<file path="config.mk">
export PLATFORM = ihp-sg13g2
export DESIGN_NAME = load_store_unit
export DESIGN_NICKNAME = d
export VERILOG_FILES = /design/src/rtl/lsu_pkg.sv /design/src/rtl/lsu_align.sv /design/src/rtl/load_store_unit.sv
export SDC_FILE = /design/constraint.sdc
export NUM_CORES = 1
export LEC_CHECK = 0
export ABC_AREA = 0
export BUFFER_PORTS_ARGS = -buffer_cell sg13g2_buf_2
export CORE_MARGIN = 20
export CORE_UTILIZATION = 23
export DETAILED_ROUTE_END_ITERATION = 10
export GPL_TIMING_DRIVEN = 0
export PLACE_DENSITY_LB_ADDON = 0.08
export SETUP_SLACK_MARGIN = 0.2
export SLEW_MARGIN = 25
export SYNTH_ARGS = -nofsm -noshare
export SYNTH_HDL_FRONTEND = slang
export SYNTH_SLANG_ARGS = --single-unit
</file>
<file path="constraint.sdc">
create_clock -name clk -period 2.8 [get_ports clk]
set_clock_uncertainty 0.15 [all_clocks]
set_input_delay 0.56 -clock clk [delete_from_list [all_inputs] [get_ports clk]]
set_output_delay 0.56 -clock clk [all_outputs]
set_load 0.01 [all_outputs]
</file>
<file path="src/rtl/lsu_pkg.sv">
// rtl/lsu_pkg.sv - shared encodings, FSM states and lane-mask helper for the load/store unit
package lsu_pkg;

  localparam logic [1:0] SZ_B = 2'b00;
  localparam logic [1:0] SZ_H = 2'b01;
  localparam logic [1:0] SZ_W = 2'b10;

  typedef enum logic [2:0] {
    ST_IDLE, ST_ACC0, ST_WAIT0, ST_ACC1, ST_WAIT1, ST_RESP
  } lsu_state_t;

  // Returns {mask0, mask1, span}: lanes touched in the first and second word.
  function automatic logic [8:0] lane_mask(input logic [1:0] size, input logic [1:0] off);
    logic [7:0] base;
    logic [7:0] full;
    case (size)
      SZ_B:    base = 8'h01;
      SZ_H:    base = 8'h03;
      default: base = 8'h0F;
    endcase
    full = base << off;
    return {full[3:0], full[7:4], |full[7:4]};
  endfunction

endpackage

</file>
<file path="src/rtl/lsu_align.sv">
// rtl/lsu_align.sv - store lane shifting, load byte merge and sign/zero extension
module lsu_align
  import lsu_pkg::*;
(
  input  logic [1:0]  size,
  input  logic [1:0]  off,
  input  logic        sign_ext,
  input  logic [31:0] wdata,
  output logic [31:0] st_lo,
  output logic [31:0] st_hi,
  input  logic [31:0] rd_lo,
  input  logic [31:0] rd_hi,
  output logic [31:0] ld_data
);

  logic [31:0] wmask;
  logic [63:0] st_shift;
  logic [63:0] ld_shift;
  logic [31:0] raw;

  always_comb begin
    case (size)
      SZ_B:    wmask = 32'h0000_00FF;
      SZ_H:    wmask = 32'h0000_FFFF;
      default: wmask = 32'hFFFF_FFFF;
    endcase
    st_shift = {32'h0, wdata & wmask} << {off, 3'b000};
    st_lo    = st_shift[31:0];
    st_hi    = st_shift[63:32];

    // Concatenating both words lets one shift serve aligned and split loads.
    ld_shift = {rd_hi, rd_lo} >> {off, 3'b000};
    raw      = ld_shift[31:0];
    case (size)
      SZ_B:    ld_data = {{24{sign_ext & raw[7]}}, raw[7:0]};
      SZ_H:    ld_data = {{16{sign_ext & raw[15]}}, raw[15:0]};
      default: ld_data = raw;
    endcase
  end

endmodule

</file>
<file path="src/rtl/load_store_unit.sv">
// rtl/load_store_unit.sv - byte/half/word load-store front end for data_memory
module load_store_unit
  import lsu_pkg::*;
#(
  parameter int unsigned MEM_WORDS        = 65536,
  parameter bit          ALLOW_MISALIGNED = 1'b1
) (
  input  logic        clk,
  input  logic        rst_n,
  input  logic        req_valid,
  output logic        req_ready,
  input  logic        req_we,
  input  logic [1:0]  req_size,
  input  logic        req_signed,
  input  logic [31:0] req_addr,
  input  logic [31:0] req_wdata,
  output logic [31:0] mem_addr,
  output logic [31:0] mem_wdata,
  output logic [3:0]  mem_wren,
  input  logic [31:0] mem_rdata,
  output logic        resp_valid,
  input  logic        resp_ready,
  output logic [31:0] resp_rdata,
  output logic        resp_err
);

  localparam logic [32:0] LIMIT = 33'(MEM_WORDS) * 33'd4;

  lsu_state_t  state;
  logic        r_we, r_signed, r_span;
  logic [1:0]  r_size, r_off;
  logic [31:0] r_w1, r_wdata, rd0;

  logic        idle, span, misal, err;
  logic [3:0]  mask0, mask1;
  logic [31:0] w0, w1;
  logic [1:0]  a_size, a_off;
  logic        a_signed;
  logic [31:0] a_wdata, st_lo, st_hi, rd_lo, ld_data;

  assign idle      = (state == ST_IDLE);
  assign req_ready = idle;

  // In IDLE the live request drives the datapath; afterwards the captured copy does.
  assign a_size   = idle ? req_size   : r_size;
  assign a_off    = idle ? req_addr[1:0] : r_off;
  assign a_signed = idle ? req_signed : r_signed;
  assign a_wdata  = idle ? req_wdata  : r_wdata;
  assign {mask0, mask1, span} = lane_mask(a_size, a_off);

  assign w0    = {req_addr[31:2], 2'b00};
  assign w1    = w0 + 32'd4;
  assign misal = ((req_size == SZ_H) && req_addr[0]) ||
                 ((req_size == SZ_W) && (req_addr[1:0] != 2'b00));
  assign err   = (req_size == 2'b11) || ({1'b0, w0} >= LIMIT) ||
                 (span && (({1'b0, w1} >= LIMIT) || (w1 == 32'h0))) ||
                 (!ALLOW_MISALIGNED && misal);

  assign rd_lo = (state == ST_WAIT1) ? rd0 : mem_rdata;

  lsu_align u_align (
    .size    (a_size),
    .off     (a_off),
    .sign_ext(a_signed),
    .wdata   (a_wdata),
    .st_lo   (st_lo),
    .st_hi   (st_hi),
    .rd_lo   (rd_lo),
    .rd_hi   (mem_rdata),
    .ld_data (ld_data)
  );

  always_ff @(posedge clk or negedge rst_n) begin
    if (!rst_n) begin
      state      <= ST_IDLE;
      mem_addr   <= 32'h0;
      mem_wdata  <= 32'h0;
      mem_wren   <= 4'h0;
      resp_valid <= 1'b0;
      resp_rdata <= 32'h0;
      resp_err   <= 1'b0;
      r_we       <= 1'b0;
      r_signed   <= 1'b0;
      r_span     <= 1'b0;
      r_size     <= 2'b00;
      r_off      <= 2'b00;
      r_w1       <= 32'h0;
      r_wdata    <= 32'h0;
      rd0        <= 32'h0;
    end else begin
      mem_wren <= 4'h0;
      case (state)
        ST_IDLE: if (req_valid) begin
          r_we     <= req_we;
          r_signed <= req_signed;
          r_span   <= span;
          r_size   <= req_size;
          r_off    <= req_addr[1:0];
          r_w1     <= w1;
          r_wdata  <= req_wdata;
          if (err) begin
            state      <= ST_RESP;
            resp_valid <= 1'b1;
            resp_err   <= 1'b1;
            resp_rdata <= 32'h0;
          end else begin
            state    <= ST_ACC0;
            mem_addr <= w0;
            if (req_we) begin
              mem_wdata <= st_lo;
              mem_wren  <= mask0;
            end
          end
        end
        ST_ACC0: begin
          if (!r_we) begin
            state <= ST_WAIT0;
          end else if (r_span) begin
            state     <= ST_ACC1;
            mem_addr  <= r_w1;
            mem_wdata <= st_hi;
            mem_wren  <= mask1;
          end else begin
            state      <= ST_RESP;
            resp_valid <= 1'b1;
          end
        end
        ST_WAIT0: begin
          rd0 <= mem_rdata;
          if (r_span) begin
            state    <= ST_ACC1;
            mem_addr <= r_w1;
          end else begin
            state      <= ST_RESP;
            resp_valid <= 1'b1;
            resp_rdata <= ld_data;
          end
        end
        ST_ACC1: begin
          if (r_we) begin
            state      <= ST_RESP;
            resp_valid <= 1'b1;
          end else begin
            state <= ST_WAIT1;
          end
        end
        ST_WAIT1: begin
          state      <= ST_RESP;
          resp_valid <= 1'b1;
          resp_rdata <= ld_data;
        end
        ST_RESP: if (resp_ready) begin
          state      <= ST_IDLE;
          resp_valid <= 1'b0;
          resp_rdata <= 32'h0;
          resp_err   <= 1'b0;
        end
        default: state <= ST_IDLE;
      endcase
    end
  end

endmodule

</file>
# ---- Yosys cells after proc, flatten, opt, wreduce, memory -nomap -nowiden
# Cells that the tools add are included.
dict set report op_classes {
  addsub 1
  n_reduce_logical 20
  n_mux 45
  bitwise 3
  n_eq_ne 16
  shift 3
  n_lt_le_gt_ge 2
}
# op count
set op_table {}
lappend op_table {{2-to-1 mux 32 bit} 15}
lappend op_table {{one-hot mux 32 bit (2 select lines)} 3}
lappend op_table {{one-hot mux 32 bit (4 select lines)} 1}
lappend op_table {{one-hot mux 32 bit (3 select lines)} 1}
lappend op_table {{greater-or-equal comparator 32 x 19 -> 1 bit, second input constant} 2}
lappend op_table {{<< shifter 32 x 5 -> 64 bit} 1}
lappend op_table {{>> shifter 64 x 5 -> 32 bit} 1}
lappend op_table {{adder 32 x 3 -> 32 bit, second input constant} 1}
lappend op_table {{AND 32 bit} 1}
lappend op_table {{logical NOT 32 bit} 1}
lappend op_table {{2-to-1 mux 4 bit} 5}
lappend op_table {{one-hot mux 3 bit (6 select lines)} 1}
lappend op_table {{!= test 2 bit, second input constant} 8}
lappend op_table {{one-hot mux 4 bit (2 select lines)} 2}
lappend op_table {{2-to-1 mux 3 bit} 5}
lappend op_table {{AND reduction 6 bit} 2}
lappend op_table {{2-to-1 mux 1 bit} 8}
lappend op_table {{AND reduction 4 bit} 2}
lappend op_table {{<< shifter 8 x 2 -> 8 bit} 1}
lappend op_table {{== test 3 x 2 -> 1 bit, second input constant} 2}
lappend op_table {{== test 3 bit, second input constant} 2}
lappend op_table {{one-hot mux 1 bit (6 select lines)} 1}
lappend op_table {{nonzero test 6 bit} 1}
lappend op_table {{AND reduction 5 bit} 1}
lappend op_table {{other kinds (16)} 22}
dict set report totals {
  input_bits 104
  regBits 208
  wordCells 105
  output_inout_bits 103
}

# ---- Logic depth before layout (Yosys ltp)
# Gate-level depths: netlist of the first run.
dict set report logic_depth {
  depth_word 11
  mapped_depth 14
  depth_no_buf 8
}

# ---- By module
# From an unflattened synthesis of the first run, not the netlist that was laid out.
dict set report hier_totals {
  hier_cells 1158
  hier_area_um2 22483.6
}
# module cells_each n_inst seq_area_each_um2 area_each_um2
set by_module_without_submodules {}
lappend by_module_without_submodules {load_store_unit 890 1 9993.7 18953.1}
lappend by_module_without_submodules {lsu_align 268 1 0.0 3530.5}

# ---- Worst setup path after synthesis of the first run
# Ideal clock, no wire load.
dict set report synth_path {
  kind {input -> register}
  from {input req_addr[2]}
  to {register resp_rdata[23]}
  n_path_buf 7
  required_time_ps 2520
  setup_time_ps 130
  cell_stages 14
  slack_ps 589
  arrival_ps 1931
  cell_sequence {buf_8 > and4_1 > buf_8 > nand3_1 > buf_4 > nor4_2 > a221oi_1 > buf_4 > nand2b_1 > buf_8 > or4_1 > buf_4 > buf_8 > o21ai_1}
}
dict set report synth_between {
  elab_chain_cells 7
  elab_cells_between_ends 10
  cone_classes {1 x add/sub; 2 x order compare; 1 x eq/ne; 6 x reduce/logical}
}
# item line_no
set synth_rtl {}
lappend synth_rtl {{start: declaration} load_store_unit.sv:15} ;# input logic [31:0] req_addr,
lappend synth_rtl {{adder 32 x 3 -> 32 bit} load_store_unit.sv:52} ;# assign w1 = w0 + 32'd4;
lappend synth_rtl {{greater-or-equal comparator 32 x 19 -> 1 bit or logical NOT 32 bit (tied branches)} load_store_unit.sv:56} ;# (span && (({1'b0, w1} >= LIMIT) || (w1 == 32'h0))) ||
lappend synth_rtl {{logical OR 1 bit} load_store_unit.sv:56}
lappend synth_rtl {{logical AND 1 bit} load_store_unit.sv:56}
lappend synth_rtl {{logical OR 1 bit *} load_store_unit.sv:55} ;# assign err = (req_size == 2'b11) || ({1'b0, w0} >= LIMIT) ||
lappend synth_rtl {{!= test 2 x 1 -> 1 bit (no source line) *} --}
lappend synth_rtl {{AND reduction 5 bit (no source line) *} --}
lappend synth_rtl {{end signal: assignment} load_store_unit.sv:136} ;# resp_rdata <= ld_data;
lappend synth_rtl {{end signal: assignment} load_store_unit.sv:150} ;# resp_rdata <= ld_data;
lappend synth_rtl {{end: declaration} load_store_unit.sv:23} ;# output logic [31:0] resp_rdata,
# Mark *: on every way between the ends. The rest lies on a longest branch, timed or not.
# A chain may end at the register's enable or synchronous reset.

# ---- Worst setup path after layout of the first run
dict set report layout_path {
  from {input req_addr[12]}
  to {register resp_rdata[22]}
}
# Same word-level chain as after synthesis.

==> metrics.md, run 1 <==
| Metric | Value |
|---|---|
| Mapped Area | `21240 um2` |
| Worst R2R End | `resp_rdata[8]` |
| Starting density of the core | `23.44%` |
| Vias | `9813` |
| Non-Filler Instances | `1496` |
| Max Freq | `401.0 MHz` |
| First-pass GRT wire length | `95800 um` |
| Deepest clock path buffer count | `3` |
| Total GRT Usage | `7.478%` |
| Hold Path Class | `register to register` |
| P&R area growth vs syn | `19.82%` |
| Hold_buf cts | `0` |
| Worst-case vdd ir drop | `13.18 mV` |
| Inst Count DP | `1458` |
| GR Overflow Total | `0` |
| Synth Register Bits | `204` |
| Vias in the first global route | `11046` |
| Syn Area/Cell | `18.42 um2` |
| Core Box Area | `90590 um2` |
| Leakage | `4215 nW` |
| CTS tree | `done` |
| Worst slack, placed | `-0.2802 ns` |
| Critical Path AT | `2.47 ns` |
| Worst Path Max Fanout | `8` |
| Worst Path Required | `2.77 ns` |
| Clock transition at path regs | `0.03 ns` |
| Tmin final | `2.494 ns` |
| Post-DP HPWL | `55630 um` |
| Yosys cell types | `35` |
| Final ANT Viol Nets | `0` |
| Crit end category | `register` |
| Gpl congestion | `0.5057` |
| RSZ-0062 raised after global routing | `no` |
| PwrDens | `597.7 nW/um2` |
| N_diodes | `0` |
| DR vias/cell | `6.559` |
| Post-Syn Instances | `1153` |
| Reg-to-reg setup timing slack | `0.36 ns` |
| Final-layout fill cell count | `6135` |
| Largest net degree at the start of global routing | `9` |
| # Taps | `0` |
| Remaining DRCs | `0` |
| FF+latch area | `9994 um2` |
| Die Y | `343.9 um` |
| Worst Hold Depth | `2` |
| Rel. slew slack | `80.80%` |
| Die Width | `343.9 um` |
| Final Hold Fails | `0` |
| Router iterations before antenna repair | `4` |
| Post-Route WL | `68370 um` |
| TNS Setup | `0 ns` |
| Worst setup SP type | `primary input` |
| DR WL/cell | `45.70 um` |
| Total CTS buffers | `31` |
| Worst slew pin tran | `0.4814 ns` |
| Max-slew violations | `0` |
| Final net count | `1599` |
| Worst hold endpoint | `mem_wdata[6]` |
| Root Driver | `buf_16` |
| Top-level I/O count | `207` |
| Period utilisation layout | `89.06%` |
| Antenna violations before repair | `2` |
| Status | `complete, no violations` |
| Iter 0 DRT Violations | `488` |
| R2r startpoint | `state[0]` |
| Min Hold Slack | `0.1283 ns` |
| Setup Crit Path Kind | `primary input to register` |
| Row count | `79` |
| # setup viols final | `0` |
| R2R depth | `12` |
| Port Buf Inserts | `195` |
| Final Util | `28.09%` |
| Register area share after synthesis | `47.06%` |
| Max-fanout violation count | `0` |
| Die Footprint | `118200 um2` |
| Clk Latency, worst-skew pair | `0.27 ns` |
| Area of the multi-input gates | `10110 um2` |
| Beginning of the worst hold path | `mem_wdata[6]` |
| Sinks on Clock Net | `204` |
| CTS H-tree depth | `2` |
| Max Cap Viol | `0` |
| Share of layout cells above drive strength 1 | `20.59%` |
| Top FF cell, synth | `dfrbpq_1` |
| Setup ws final | `0.3063 ns` |
| Yosys warns | `1` |
what timing repair did:
action / in CTS / in global routing
pin swaps: 3 / 3
setup buffers: 2 / 2
setup endpoints to repair: 75 / 70
gates resized for setup: 14 / 19
final cells by class:
class / count / area share [%]
multi-input combinational: 815 / 39.74
sequential: 204 / 39.28
timing repair buffer: 308 / 10.48
clock buffer: 33 / 5.883
buffer: 112 / 4.050
inverter: 21 / 0.4706
tie: 2 / 0.05705
clock inverter: 1 / 0.04278
per-layer routing:
layer   global-route usage [%]  up-vias  wire [um]
Metal3                   13.20      141      33330
Metal5                       0        -          0
Metal4                  0.1542        0       1296
Metal1                       -     4979          -
Metal2                   16.89     4693      33740
synth_stat cells, types with 25 or more instances:
master / n / share of area, %
a21oi_1: 42 / 1.8
a221oi_1: 41 / 2.8
a22oi_1: 25 / 1.3
and2_1: 26 / 1.1
buf_1: 66 / 2.3
buf_2: 31 / 1.3
dfrbpq_1: 204 / 47
mux2_1: 211 / 18
nand2_1: 116 / 4.0
nand3_1: 57 / 2.4
nor2_1: 40 / 1.4
o21ai_1: 108 / 4.6
per-stage QoR:
step / total power, mW / area, um2
floorplan: 10.11 / 21240
global placement: 12.29 / 23010
detailed placement: 12.60 / 23800
CTS: 15.35 / 25360
global route: 16.14 / 25450
finish: 15.21 / 25450
report_power, final:
group / internal [mW] / switching, mW
Sequential: 5.72 / 0.423
Combinational: 2.94 / 3.45
Clock: 1.72 / 0.958
Total: 10.4 / 4.83
cells by family after synthesis:
group / count (synthesis) / share of synthesized area [%]
multiplexers: 226 / 20.72
flip-flops: 204 / 47.06
AND/OR/NAND/NOR: 334 / 13.71
other: 1 / 0.03418
buffers and inverters: 133 / 5.383
AO/OA/AOI/OAI: 225 / 11.04
XOR/XNOR: 30 / 2.051
state kept, by name, summed over array words and instances, names as in the netlist:
| name | cells |
|---|---|
| mem_addr | 30 |
| mem_wdata | 32 |
| mem_wren | 4 |
| r_off | 2 |
| r_signed | 1 |
| r_size | 2 |
| r_span | 1 |
| r_w1 | 30 |
| r_wdata | 32 |
| r_we | 1 |
| rd0 | 32 |
| resp_err | 1 |
| resp_rdata | 32 |
| resp_valid | 1 |
| state | 3 |
cell usage in the layout (no fill, tap or decap), types with 11 or more instances in the layout:
cell type and count:
a21oi_1 41, a221oi_1 41, nor2_1 39, xnor2_1 14
buf_2 241, nand2b_1 20, and2_1 26, o21ai_1 108
nand2_1 116, buf_1 156, or2_1 11, buf_16 33
inv_1 20, mux4_1 15, mux2_1 211, nor2b_1 22
nand3_1 57, dfrbpq_1 204, buf_4 18, xor2_1 16
a22oi_1 25
critical path: stages:
cell      delay, ns
buf_2          0.08
nand2_1        0.11
or4_1          0.26
buf_2          0.13
nor4_2         0.14
a221oi_1       0.15
buf_4          0.13
nand2b_1       0.11
buf_8          0.11
buf_4          0.10
or4_1          0.24
buf_4          0.13
buf_8          0.09
buf_4          0.09
o21ai_1        0.05
worst max path at each step:
stage,from,end,depth (start not counted)
2_1_floorplan,req_addr[2],resp_rdata[23],14
3_5_place_dp,req_addr[28],resp_rdata[30],13
4_1_cts,state[1],resp_rdata[23],12
6_report,req_addr[12],resp_rdata[22],15
5_1_grt,state[1],resp_rdata[30],17
3_3_place_gp,rst_n,resp_rdata[19],1
Note: power is estimated with default switching activity, not from simulation.
==> inputs of run 2 (changes only) <==
==> constraint.sdc (replaced) <==
create_clock -name clk -period 3 [get_ports clk]
set_clock_uncertainty 0.15 [all_clocks]
set_input_delay 0.6 -clock clk [delete_from_list [all_inputs] [get_ports clk]]
set_output_delay 0.6 -clock clk [all_outputs]
set_load 0.01 [all_outputs]
==> run 2 against run 1 <==
Critical path type is now register to register. Die area did not move. Clock power fell by 7%. Cell area decreased by 0.36%. Critical endpoint is now mem_addr[5]. Largest cell class unchanged.
==> metrics.md, run 2 (synthesis gave the netlist of run 1 again) <==
| Metric | Value |
|---|---|
| Root Driver | `buf_16` |
| Post-DP HPWL | `55630 um (unchanged)` |
| Cell repeated most along the worst path | `buf_2` |
| Slowest CP cell | `mux2_1` |
| Post-Route WL | `68370 um (about the same)` |
| Rel. slew slack | `80.15% (-0.65 points)` |
| Router iterations before antenna repair | `4 (unchanged)` |
| Iter 0 DRT Violations | `440 (-9.8%)` |
| Inst Count DP | `1458 (unchanged)` |
| Final net count | `1597 (-0.13%)` |
| DR vias/cell | `6.527 (-0.49%)` |
| Starting density of the core | `23.44% (unchanged)` |
| Remaining DRCs | `0 (unchanged)` |
| Final Hold Fails | `0 (unchanged)` |
| Most common cell after layout, fill and taps aside | `buf_2` |
| Worst slack, placed | `-0.1202 ns (+0.1600 ns)` |
| CTS H-tree depth | `2 (unchanged)` |
| Worst Path Max Fanout | `8 (unchanged)` |
| Max-slew violations | `0 (unchanged)` |
| Total CTS buffers | `31 (unchanged)` |
| Dpl cell area | `23800 um2 (unchanged)` |
| Min Hold Slack | `0.1280 ns (-0.0003230 ns)` |
| Sinks on Clock Net | `204 (unchanged)` |
| Crit-path max cell delay | `0.20 ns (-0.06 ns)` |
| Setup ws final | `0.3781 ns (+0.07182 ns)` |
| Reg-to-reg setup timing slack | `0.38 ns (+0.02 ns)` |
| GR Overflow Total | `0 (unchanged)` |
| Core Box Area | `90590 um2 (unchanged)` |
| Worst slew pin tran | `0.4977 ns (+0.01633 ns)` |
| PwrDens | `558.0 nW/um2 (-6.6%)` |
| Crit end category | `register` |
| Worst setup SP type | `register` |
| Status | `complete, no violations` |
| Non-Filler Instances | `1494 (-0.13%)` |
| Worst Path Required | `2.99 ns (+0.22 ns)` |
| Critical Path AT | `2.61 ns (+0.14 ns)` |
| Worst-case vdd ir drop | `12.21 mV (-7.3%)` |
| Max Cap Viol | `0 (unchanged)` |
| Hold_buf cts | `0 (unchanged)` |
| Antenna violations before repair | `2 (unchanged)` |
| Fin area | `25350 um2 (-0.36%)` |
| Share of layout cells above drive strength 1 | `19.75% (-0.84 points)` |
| Vias in the first global route | `11045 (-0.0091%)` |
| Die Footprint | `118200 um2 (unchanged)` |
| Die Y | `343.9 um (unchanged)` |
| # setup viols final | `0 (unchanged)` |
| Final ANT Viol Nets | `0 (unchanged)` |
| Hold Path Class | `register to register` |
| Commonest non-fill, non-tap cells in the layout | `buf_2, mux2_1, dfrbpq_1, buf_1, nand2_1` |
| Deepest clock path buffer count | `3 (unchanged)` |
| DR WL/cell | `45.77 um (+0.15%)` |
| Tmin final | `2.622 ns` |
| Max Freq | `381.4 MHz` |
| P&R area growth vs syn | `19.39%` |
| Setup Crit Path Kind | `register to register` |
| TNS Setup | `0 ns (unchanged)` |
| CP cell instances | `buf_2, or3_1, buf_4, buf_2, buf_2, buf_1, buf_2, buf_2, buf_2, buf_2, o21ai_1, buf_4, buf_4, buf_2, mux2_1` |
| Final Util | `27.99% (-0.10 points)` |
| Clock transition at path regs | `0.03 ns (about the same)` |
| First-pass GRT wire length | `95770 um (about the same)` |
| Gpl congestion | `0.5057 (unchanged)` |
| N_diodes | `0 (unchanged)` |
| Clk Latency, worst-skew pair | `0.27 ns (about the same)` |
| Row count | `79 (unchanged)` |
| Final-layout fill cell count | `6138 (+0.049%)` |
| Vias | `9752 (-0.62%)` |
| Period utilisation layout | `87.40%` |
| Die Width | `343.9 um (unchanged)` |
| Total GRT Usage | `7.477% (about the same)` |
| CTS tree | `done` |
| Max-fanout violation count | `0 (unchanged)` |
| Post-layout power | `14.15 mW (-7.0%)` |
| Largest net degree at the start of global routing | `9 (unchanged)` |
| # Taps | `0 (unchanged)` |
| Port Buf Inserts | `195 (unchanged)` |
| Leakage | `4219 nW (about the same)` |
| RSZ-0062 raised after global routing | `no` |
| Top-level I/O count | `207 (unchanged)` |
## run 2: changes by cell type in the layout (fill, tap and decap cells not counted), sizes merged
| cell | change |
|---|---|
| buf | -2 |
## run 2: final timing paths
kind | start | end | cells after the start
max in group asynchronous | rst_n | r_wdata[6] | 5
min | mem_wdata[6] | mem_wdata[6] | 2
min reg2reg | mem_wdata[6] | mem_wdata[6] | 2
max | state[1] | mem_addr[5] | 15
min in group asynchronous | rst_n | r_wdata[9] | 2
max reg2reg | state[1] | mem_addr[5] | 15
## run 2: area by class of cell
| cell class | count | area, um2 | share of cell area [%] |
|---|---|---|---|
| buffer | 112 | 1029 | 4.058 |
| clock buffer | 33 | 1497 | 5.904 |
| clock inverter | 1 | 10.89 | 0.04294 |
| inverter | 21 | 119.8 | 0.4723 |
| multi-input combinational | 815 | 10090 | 39.80 |
| sequential | 204 | 9994 | 39.42 |
| tie | 2 | 14.52 | 0.05725 |
| timing repair buffer | 306 | 2598 | 10.25 |
## run 2: report_power, final
part	switching (mW)	internal, mW	total, mW
registers	0.395	5.34	5.73
logic	3.21	2.71	5.92
clock network	0.892	1.60	2.50
## run 2: what timing repair did
item                                    4_1_cts  5_1_grt
resized for setup                             6        7
endpoints found under the setup margin       49       44
cloned                                        0        0
pin swaps                                     3        2
setup buffers                                 2        0
## run 2: metal layers
| metal | wire [um] | track usage, % | vias up |
|---|---|---|---|
| Metal1 | - | - | 4970 |
| Metal2 | 33580 | 16.94 | 4648 |
| Metal3 | 33350 | 13.18 | 134 |
| Metal4 | 1448 | 0.1183 | 0 |
| Metal5 | 0 | 0 | - |
## run 2: critical path, delay by kind of cell (launching register included)
kind                   cells  cell delay, ns
buffers and inverters     12            1.67
AOI/OAI and AO/OA          1            0.15
and+or+nand+nor            1            0.15
DFF                        1            0.17
muxes                      1            0.20
